==> config.mk <==
export PLATFORM = asap7
export DESIGN_NAME = fortune_reader
export DESIGN_NICKNAME = d
export VERILOG_FILES = /design/src/rtl/fortune_reader.sv
export SDC_FILE = /design/constraint.sdc
export NUM_CORES = 1
export LEC_CHECK = 0
export CAP_MARGIN = 15
export CORE_MARGIN = 1.5
export CORE_UTILIZATION = 62
export CORNER = TC
export CTS_CLUSTER_SIZE = 12
export DETAILED_ROUTE_END_ITERATION = 6
export DONT_BUFFER_PORTS = 1
export PLACE_DENSITY_LB_ADDON = 0.12
export SYNTH_ARGS = -nofsm -noshare
export SYNTH_HDL_FRONTEND = slang
export SYNTH_SLANG_ARGS = --single-unit
==> constraint.sdc <==
# times in ps, capacitances in fF
create_clock -name clk -period 320 [get_ports clk]
set_clock_uncertainty 10 [all_clocks]
set_input_delay 16 -clock clk [delete_from_list [all_inputs] [get_ports clk]]
set_output_delay 16 -clock clk [all_outputs]
set_load 1 [all_outputs]
==> src/rtl/fortune_reader.sv <==
// rtl/fortune_reader.sv - reads one zero-terminated fortune from a synchronous RAM and streams it out

module fortune_reader #(
    parameter int MAX_LEN = 8,
    parameter int DATA_W  = 7,
    localparam int OFF_W  = $clog2(MAX_LEN)
) (
    input  logic               clk,
    input  logic               resetn,
    input  logic               start,
    input  logic [7-OFF_W:0]   index,
    input  logic               ready,
    output logic [7:0]         mem_addr,
    input  logic [DATA_W-1:0]  mem_q,
    output logic [DATA_W-1:0]  char_out,
    output logic               char_valid,
    output logic               busy,
    output logic               done,
    output logic [OFF_W:0]     count
);

    typedef enum logic [2:0] {
        IDLE  = 3'd0,
        WAIT  = 3'd1,
        FETCH = 3'd2,
        OUT   = 3'd3,
        DONE  = 3'd4
    } state_t;

    localparam logic [OFF_W-1:0] LAST_OFF = OFF_W'(MAX_LEN - 1);

    state_t             state;
    state_t             state_next;
    logic [OFF_W-1:0]   offset;

    always_ff @(posedge clk) begin
        if (!resetn) begin
            state      <= IDLE;
            mem_addr   <= '0;
            offset     <= '0;
            char_out   <= '0;
            char_valid <= 1'b0;
            count      <= '0;
        end else begin
            state <= state_next;
            case (state)
                IDLE: begin
                    if (start) begin
                        mem_addr <= {index, {OFF_W{1'b0}}};
                        offset   <= '0;
                        count    <= '0;
                    end
                end
                FETCH: begin
                    if (mem_q != '0) begin
                        char_out   <= mem_q;
                        char_valid <= 1'b1;
                    end
                end
                OUT: begin
                    if (ready) begin
                        char_valid <= 1'b0;
                        count      <= count + 1'b1;
                        // The last slot ends the fortune without stepping into the next block
                        if (offset != LAST_OFF) begin
                            offset   <= offset + OFF_W'(1);
                            mem_addr <= mem_addr + 8'd1;
                        end
                    end
                end
                default: ;
            endcase
        end
    end

    always_comb begin
        state_next = state;
        busy       = 1'b0;
        done       = 1'b0;
        case (state)
            IDLE: begin
                if (start) state_next = WAIT;
            end
            WAIT: begin
                busy       = 1'b1;
                state_next = FETCH;
            end
            FETCH: begin
                busy       = 1'b1;
                state_next = (mem_q == '0) ? DONE : OUT;
            end
            OUT: begin
                busy = 1'b1;
                if (ready) state_next = (offset == LAST_OFF) ? DONE : WAIT;
            end
            DONE: begin
                done       = 1'b1;
                state_next = IDLE;
            end
            default: state_next = IDLE;
        endcase
    end

endmodule
==> flow_summary.json, run 1 <==
{
  "drive_gt1_share_pct": 45.3,
  "postRouteAntennaNets": 0,
  "gp_congestion": 0.535,
  "irDropWorstVdd_v": 0.00421,
  "synth_compound_area_share_pct": 27.1,
  "cts_resized": 0,
  "routed_wl_microns": 449,
  "h-tree-depth": 1,
  "clock-sinks": 26,
  "setup_tns_ps": 0,
  "max_slew.worst_pin.slew_ps": 82.8,
  "grt_pass1_vias": 1565,
  "dr_wl_m3_microns": 227,
  "grt_usage_pct": 7.03,
  "hold_class": "primary input to flip-flop",
  "drv_slew": 0,
  "cts_tree": "built",
  "post-cts-setup-buffers": 0,
  "routed_via_density": 6.84,
  "synth_adder_area_share_pct": 0,
  "ys_top_cells_by_count": "INVx1 (28), DFFHQNx1 (26), OA21x2 (15)",
  "final_core_util_pct": 77.7,
  "worst_setup_path_end_kind": "flip-flop",
  "rsz0062_at_grt": "false",
  "p_seq_share_pct": 55.5,
  "grt_pass1_wl_microns": 695,
  "syn-num-nets": 181,
  "yosys.cell_types.count": 27,
  "num_antenna_cells": 0,
  "die_width_microns": 8.66,
  "finalHoldWorstSlack_ps": 0.665,
  "routed-wl-m4_microns": 49,
  "clk_pin_slew_worst_paths_ps": 47,
  "required_ps": 352,
  "switchingPower_w": 0.0000521,
  "start_util_pct": 65.4,
  "root_buffer": "BUFx2",
  "finalSetupViolations": 0,
  "min_period_ps": 297,
  "ys_seq_elements": 26,
  "first_iter_violations": 30,
  "hold_buffers": 37,
  "yosysSeqAreaShare_pct": 38.2,
  "syn_inst": 165,
  "p_int_w": 0.000138,
  "timing.setup.critical_path_class": "flip-flop to flip-flop",
  "cap_violations": 0,
  "first_pass_iters": 4,
  "synth-xor-area-share_pct": 0.809,
  "syn-mean-instance-area_sq_um": 0.120,
  "p_sw_share_pct": 27.4,
  "drc": 0,
  "p_comb_share_pct": 20.5,
  "synth.largest_area_cell": "DFFHQNx1",
  "yosys.area_share.simple_pct": 23.7,
  "rows": 20,
  "slew_headroom_pct": 74.1,
  "hold_violations": 0,
  "leakage_nw": 21.4,
  "nNetsFinal": 218,
  "synth.area.top_cells": "DFFHQNx1 (38%), OA21x2 (7.7%), OA211x2 (7.6%)",
  "num_io_pins": 38,
  "clockBufferDepth": 2,
  "fillCellCount": 147,
  "vias": 1648,
  "crit_fanout": 9,
  "async_reset_ff_share_pct": 0,
  "power_per_cell_area_mw_per_mm2": 8060,
  "synth_comb_area_leader": "compound AO/OA/AOI/OAI gates",
  "wl_m2_microns": 145,
  "syn-cell-area_sq_um": 19.8,
  "clock_latency_ps": 51,
  "synth_top_area_share_pct": 38.2,
  "fmax_mhz": 3370,
  "min_period_over_period_pct": 92.8,
  "io_buffer_count": 0,
  "cts_made_buffers": 3,
  "dieArea_sq_um": 74.9,
  "cp.arrival_ps": 329,
  "crit_path_start_kind": "flip-flop",
  "wl_per_cell_microns": 1.86,
  "synth_ff_type": "DFFHQNx1",
  "status": "complete, no violations",
  "synth_warnings": 1,
  "grt.overflow.total": 0,
  "yosysMostFrequentCell": "INVx1",
  "area_growth_pct": 18.8,
  "hpwl_microns": 289,
  "fp.coreArea_sq_um": 30.3,
  "die_h_microns": 8.66,
  "clkPwrFrac_pct": 24.0,
  "grt_max_degree": 26
}
## state kept, by name, summed over array words and instances, names as in the netlist
name,cells
char_out,7
char_valid,1
count,4
mem_addr,8
offset,3
state,3
## power groups by stage
stage	Clock [W]	Sequential [W]	Combinational, W
3_5_place_dp	0	0.000110	0.0000280
4_1_cts	0.0000448	0.000105	0.0000377
3_3_place_gp	0	0.000110	0.0000276
2_1_floorplan	0	0.000109	0.0000277
5_1_grt	0.0000474	0.000106	0.0000404
6_report	0.0000455	0.000105	0.0000390
## cell usage in the layout (no fill, tap or decap), types with 2 or more instances in the layout
master	netlist	routed
BUFx2	4	42
INVx1	28	28
DFFHQNx1	26	26
OA21x2	15	15
OA211x2	13	13
AO21x1	12	12
AND2x2	10	10
OR3x1	7	7
NAND2x1	6	6
AND3x1	6	6
OAI21x1	6	6
NOR2x1	5	5
OR4x1	5	5
OR4x2	3	3
AND4x1	3	3
OR2x2	2	2
AOI21x1	2	2
## path summary, 6_finish.rpt
path	start	end	slack [ps]	depth (start not counted)
setup / recovery	state[2]$_SDFFE_PN0P_	mem_addr[2]$_SDFFE_PN0P_	23	6
hold / removal	ready	state[2]$_SDFFE_PN0P_	0.7	3
setup reg to reg	state[2]$_SDFFE_PN0P_	mem_addr[2]$_SDFFE_PN0P_	23	6
hold reg to reg	offset[2]$_SDFFE_PN0P_	offset[2]$_SDFFE_PN0P_	56	1
## layout make-up
class | instances | area [sq um] | area share (%)
inverter | 29 | 1.30 | 5.51
timing repair buffer | 40 | 2.93 | 12.4
clock buffer | 4 | 0.335 | 1.42
tap | 40 | 1.17 | 4.95
sequential | 26 | 7.58 | 32.2
multi-input combinational | 102 | 10.2 | 43.5
## critical path, cell delays in order (launching register included)
cell and delay, ps:
DFFHQNx1 88, AND3x1 31, NAND2x1 31, AO21x1 51
OA21x2 35, OA21x2 21, BUFx2 18
## routing by layer
metal | vias to the layer above | GRT usage, % | part of all wire [%]
M2 | 854 | 12.7 | 32
M7 | - | 0 | 0
M3 | 128 | 15.2 | 51
M6 | 0 | 0 | 0
M5 | 0 | 2.84 | 6.0
M1 | 637 | - | -
M4 | 29 | 3.38 | 11
## kinds of logic (layout without fill, tap and decap cells)
family / count (synthesis) / count (layout)
buffers and inverters: 37 / 73
XOR/XNOR: 1 / 1
AND/OR/NAND/NOR: 50 / 50
AO/OA/AOI/OAI: 51 / 51
flip-flops: 26 / 26
## per-stage QoR
stage	setup WS [ps]	area, sq um	total power (W)	cells
global route	17.9	23.6	0.000193	241
finish	23.1	23.6	0.000190	241
CTS	26.3	23.4	0.000188	239
global placement	43.7	20.4	0.000137	198
detailed placement	41.0	20.4	0.000138	198
floorplan	58.5	19.8	0.000137	165
(Power assumes the default switching activity.)
==> inputs of run 2 (changes only) <==
--- a/config.mk
+++ b/config.mk
@@ -6,4 +6,5 @@
 export NUM_CORES = 1
 export LEC_CHECK = 0
+export ABC_AREA = 1
 export CAP_MARGIN = 15
 export CORE_MARGIN = 1.5
==> constraint.sdc (replaced) <==
# times in ps, capacitances in fF
create_clock -name clk -period 320 [get_ports clk]
set_clock_uncertainty 10 [all_clocks]
set_input_delay 64 -clock clk [delete_from_list [all_inputs] [get_ports clk]]
set_output_delay 64 -clock clk [all_outputs]
set_load 1 [all_outputs]
==> flow_summary.json, run 2 <==
{
  "status": "complete, no violations",
  "largest_register_ffs": 8,
  "start_util_pct": 65.2,
  "post_dp_cell_area_sq_um": 24.7,
  "design_area_sq_um": 25.2,
  "dieArea_sq_um": 84.6,
  "cp.arrival_ps": 323,
  "synth_top_area_share_pct": 31.8,
  "synth_ff_type": "DFFHQNx1",
  "cts_resized": 0,
  "wl_per_cell_microns": 1.73,
  "rows": 22,
  "hpwl_microns": 349,
  "max_slew.worst_pin.slew_ps": 84.8,
  "min_period_ps": 294,
  "leakage_nw": 19.1,
  "yosysMostFrequentCell": "INVx1",
  "hold_violations": 0,
  "area_growth_pct": 5.94,
  "min_period_over_period_pct": 91.9,
  "p_int_w": 0.000211,
  "fp.coreArea_sq_um": 36.6,
  "power_per_cell_area_mw_per_mm2": 15400,
  "io_buffer_count": 0,
  "irDropWorstVdd_v": 0.00459,
  "syn-num-nets": 216,
  "grt_usage_pct": 6.40,
  "first_pass_iters": 2,
  "timing.setup.critical_path_class": "flip-flop to flip-flop",
  "drc": 0,
  "mostFrequentLayoutCells": "INVx1 (34), NOR2x1 (26), DFFHQNx1 (26)",
  "grt_pass1_vias": 1567,
  "drv_slew": 0,
  "synth_warnings": 1,
  "ys_seq_elements": 26,
  "required_ps": 349,
  "clock_latency_ps": 51,
  "post-cts-setup-buffers": 0,
  "postRouteAntennaNets": 0,
  "first_iter_violations": 17,
  "yosysSeqAreaShare_pct": 31.8,
  "ys_top_cells_by_count": "INVx1 (34), DFFHQNx1 (26), NOR2x1 (26)",
  "fmax_mhz": 3400,
  "largestRegisters": "mem_addr: 8 flops, char_out: 7 flops, count: 4 flops",
  "routed_wl_microns": 431,
  "grt_max_degree": 14,
  "cts_tree": "built",
  "drive_gt1_share_pct": 16.1,
  "cap_violations": 0,
  "finalNonFillerCells": 249,
  "worst_setup_path_end_kind": "flip-flop",
  "hold_buffers": 2,
  "clockBufferDepth": 2,
  "clock-sinks": 26,
  "syn_inst": 200,
  "synth.area.top_cells": "DFFHQNx1 (32%), NOR2x1 (9.5%), AOI21x1 (9.3%)",
  "vias": 1561,
  "finalWorstSetupSlack_ps": 26.1,
  "hold_class": "primary input to flip-flop",
  "clk_pin_slew_worst_paths_ps": 43,
  "root_buffer": "BUFx2",
  "num_antenna_cells": 0,
  "cts_made_buffers": 3,
  "die_width_microns": 9.20,
  "final_core_util_pct": 69.0,
  "fillCellCount": 206,
  "synth.largest_area_cell": "DFFHQNx1",
  "grt.overflow.total": 0,
  "syn-mean-instance-area_sq_um": 0.119,
  "async_reset_ff_share_pct": 0,
  "largest_register": "mem_addr",
  "p_seq_share_pct": 40.3,
  "switchingPower_w": 0.000177,
  "setup_tns_ps": 0,
  "slew_headroom_pct": 73.5,
  "crit_path_start_kind": "flip-flop",
  "clkPwrFrac_pct": 9.7,
  "num_io_pins": 38,
  "final_common_cell": "INVx1",
  "die_h_microns": 9.20,
  "rsz0062_at_grt": "false",
  "syn-cell-area_sq_um": 23.8,
  "h-tree-depth": 1,
  "finalSetupViolations": 0,
  "crit_fanout": 9,
  "p_sw_share_pct": 45.7,
  "yosys.cell_types.count": 28,
  "nNetsFinal": 223,
  "p_comb_share_pct": 49.9,
  "place_ws_ps": 33.5,
  "routed_via_density": 6.27,
  "gp_congestion": 0.529,
  "place_inst": 242,
  "grt_pass1_wl_microns": 707
}
run 2: cell count changes after synthesis, moves of 6 or more:
cell | previous run | this run
OA21x2 | 15 | 4
INVx1 | 28 | 34
AOI21x1 | 2 | 19
NOR2x1 | 5 | 26
OAI21x1 | 6 | 13
OA211x2 | 13 | 0
NAND2x1 | 6 | 24
run 2: cells by family (layout without fill, tap and decap cells):
group,count (synthesis),count (layout),synth area share (%)
compound gates,51,51,24.7
buf+inv,41,46,9.73
simple gates,78,78,31.0
flops,26,26,31.8
xor+xnor,4,4,2.69
run 2: power by group through the flow:
stage / Sequential (W) / Clock [W] / Combinational, W
finish: 0.000157 / 0.0000378 / 0.000194
global route: 0.000158 / 0.0000411 / 0.000204
CTS: 0.000157 / 0.0000382 / 0.000195
detailed placement: 0.000162 / 0 / 0.000193
global placement: 0.000161 / 0 / 0.000190
floorplan: 0.000159 / 0 / 0.000178
run 2: area by class of cell:
class	count	area (sq um)	area share [%]
multi-input cells	133	13.9	55.2
well taps	44	1.28	5.08
inverters	36	1.68	6.64
repair buffers	7	0.554	2.20
flip-flops and latches	26	7.58	30.0
clock buffers	3	0.219	0.867
run 2: through the flow:
step | total power, W | hold slack (ps)
CTS | 0.000390 | 0.185
global route | 0.000403 | 2.96
finish | 0.000388 | 6.11
global placement | 0.000351 | 42.5
floorplan | 0.000337 | 41.3
detailed placement | 0.000354 | 42.9
run 2: final timing paths:
path | start | endpoint | slack, ps | depth (start not counted)
worst max-delay path | state[2]$_SDFFE_PN0P_ | mem_addr[3]$_SDFFE_PN0P_ | 26 | 7
worst min-delay path | mem_q[0] | char_out[0]$_SDFFE_PN0P_ | 6 | 2
worst min register to register | char_out[4]$_SDFFE_PN0P_ | char_out[4]$_SDFFE_PN0P_ | 42 | 1
worst max register to register | state[2]$_SDFFE_PN0P_ | mem_addr[3]$_SDFFE_PN0P_ | 26 | 7
run 2: critical path, cell delays in order (launching register included):
cell,delay [ps]
DFFHQNx1,85
INVx4,16
OR4x2,50
NAND2x2,29
INVx5,15
NAND2x2,30
NOR2x1,29
NOR2x2,13
run 2: layer usage:
layer	GRT usage [%]	part of all wire, %	routed length, microns	up-vias
M6	0	0	0	0
M1	-	-	-	645
M5	1.76	3.0	13	0
M2	12.7	36	157	819
M7	0	0	0	-
M4	3.78	11	48	22
M3	12.9	49	210	75
==> inputs of run 3 (changes only) <==
ABC_AREA = not set   (was 1)
==> flow_summary.json, run 3 (synthesized netlist as in run 1, its figures left out) <==
{
  "status": "complete, no violations",
  "hold_violations": 0,
  "first_pass_iters": 4,
  "p_int_w": 0.000126,
  "p_sw_share_pct": 26.3,
  "fp.coreArea_sq_um": 30.3,
  "grt_usage_pct": 6.18,
  "clk_pin_slew_worst_paths_ps": 40,
  "finalSetupViolations": 0,
  "drv_slew": 0,
  "irDropWorstVdd_v": 0.00502,
  "drive_gt1_share_pct": 33.3,
  "switchingPower_w": 0.0000451,
  "required_ps": 348,
  "rsz0062_at_grt": "false",
  "fillCellCount": 154,
  "routed-wl-m4_microns": 53,
  "setup_tns_ps": 0,
  "total_power_w": 0.000171,
  "clockBufferDepth": 2,
  "drc": 0,
  "clkPwrFrac_pct": 21.4,
  "crit_path_start_kind": "flip-flop",
  "largestRegisters": "mem_addr: 8 flops, char_out: 7 flops, count: 4 flops",
  "area_growth_pct": 5.44,
  "cp.arrival_ps": 307,
  "crit_fanout": 9,
  "grt_pass1_wl_microns": 611,
  "hold_class": "primary input to flip-flop",
  "post-cts-setup-buffers": 0,
  "h-tree-depth": 1,
  "worst_setup_path_end_kind": "flip-flop",
  "largest_register": "mem_addr",
  "clock_latency_ps": 49,
  "grt.overflow.total": 0,
  "num_antenna_cells": 0,
  "max_slew.worst_pin.slew_ps": 70.8,
  "first_iter_violations": 11,
  "dr_wl_m3_microns": 175,
  "final_common_cell": "INVx1",
  "hpwl_microns": 289,
  "cts_resized": 0,
  "p_seq_share_pct": 61.5,
  "p_comb_share_pct": 17.1,
  "power_per_cell_area_mw_per_mm2": 8190,
  "start_util_pct": 65.4,
  "gp_congestion": 0.550,
  "num_io_pins": 38,
  "die_width_microns": 8.66,
  "min_period_ps": 279,
  "grt_pass1_vias": 1425,
  "io_buffer_count": 0,
  "rows": 20,
  "cts_made_buffers": 3,
  "timing.setup.critical_path_class": "flip-flop to flip-flop",
  "slew_headroom_pct": 77.9,
  "mostFrequentLayoutCells": "INVx1 (28), DFFHQNx1 (26), OA21x2 (15)",
  "cts_tree": "built",
  "die_h_microns": 8.66,
  "routed_via_density": 7.22,
  "vias": 1481,
  "min_period_over_period_pct": 87.2,
  "fmax_mhz": 3580,
  "leakage_nw": 18.5,
  "dieArea_sq_um": 74.9,
  "root_buffer": "BUFx2",
  "grt_max_degree": 19,
  "routed_wl_microns": 384,
  "nNetsFinal": 183,
  "finalHoldWorstSlack_ps": 5.33,
  "postRouteAntennaNets": 0,
  "wl_per_cell_microns": 1.87,
  "cap_violations": 0,
  "hold_buffers": 2,
  "largest_register_ffs": 8,
  "clock-sinks": 26,
  "wl_m2_microns": 125
}
-- run 3: changes by cell type in the layout (fill, tap and decap cells not counted), moves of 6 or more --
cell     change
OA211x2     +13
INVx1        -6
NOR2x1      -21
AOI21x1     -17
NAND2x1     -18
OA21x2      +11
OAI21x1      -7
-- run 3: per-layer routing --
| metal | track usage, % | share of wire [%] | vias up |
|---|---|---|---|
| M7 | 0 | 0 | - |
| M6 | 0 | 0 | 2 |
| M5 | 3.27 | 7.6 | 2 |
| M4 | 3.70 | 14 | 31 |
| M3 | 12.1 | 46 | 117 |
| M2 | 11.4 | 33 | 763 |
| M1 | - | - | 566 |
-- run 3: worst paths after layout --
kind                           from                  endpoint  slack (ps)  cells after the start
max reg2reg   state[2]$_SDFFE_PN0P_     count[2]$_SDFFE_PN0P_          41                      6
min reg2reg  offset[2]$_SDFFE_PN0P_    offset[2]$_SDFFE_PN0P_          54                      1
max           state[2]$_SDFFE_PN0P_     count[2]$_SDFFE_PN0P_          41                      6
min                          resetn  mem_addr[3]$_SDFFE_PN0P_           5                      1
-- run 3: worst max-delay path, cell delays in order (launching register included) --
cell,delay [ps]
DFFHQNx1,81
AND3x1,39
NAND2x1,29
BUFx3,33
AO21x1,28
OAI21x1,14
AND4x1,32
-- run 3: through the flow --
step / instance area (sq um) / worst slack, ps / cells / utilization (%)
5_1_grt: 20.9 / 32.5 / 205 / 68.9
3_5_place_dp: 20.5 / 41.3 / 199 / 67.5
2_1_floorplan: 19.8 / 52.3 / 165 / -
3_3_place_gp: 20.5 / 46.7 / 199 / 67.5
6_report: 20.9 / 41.0 / 205 / 68.9
4_1_cts: 20.8 / 41.0 / 204 / 68.7
-- run 3: power by group through the flow --
| stage | sequential [W] | clock, W | combinational, W |
|---|---|---|---|
| final | 0.000105 | 0.0000367 | 0.0000292 |
| after CTS | 0.000105 | 0.0000376 | 0.0000291 |
| after detailed placement | 0.000110 | 0 | 0.0000281 |
| after floorplan | 0.000109 | 0 | 0.0000277 |
| after global placement | 0.000110 | 0 | 0.0000276 |
| after global routing | 0.000106 | 0.0000400 | 0.0000306 |
-- run 3: cell type report --
| class | count | area (sq um) | area share (%) |
|---|---|---|---|
| multi-input combinational | 102 | 10.2 | 49.0 |
| sequential | 26 | 7.58 | 36.3 |
| inverter | 29 | 1.30 | 6.21 |
| timing repair buffer | 5 | 0.394 | 1.88 |
| tap | 40 | 1.17 | 5.58 |
| clock buffer | 3 | 0.219 | 1.05 |
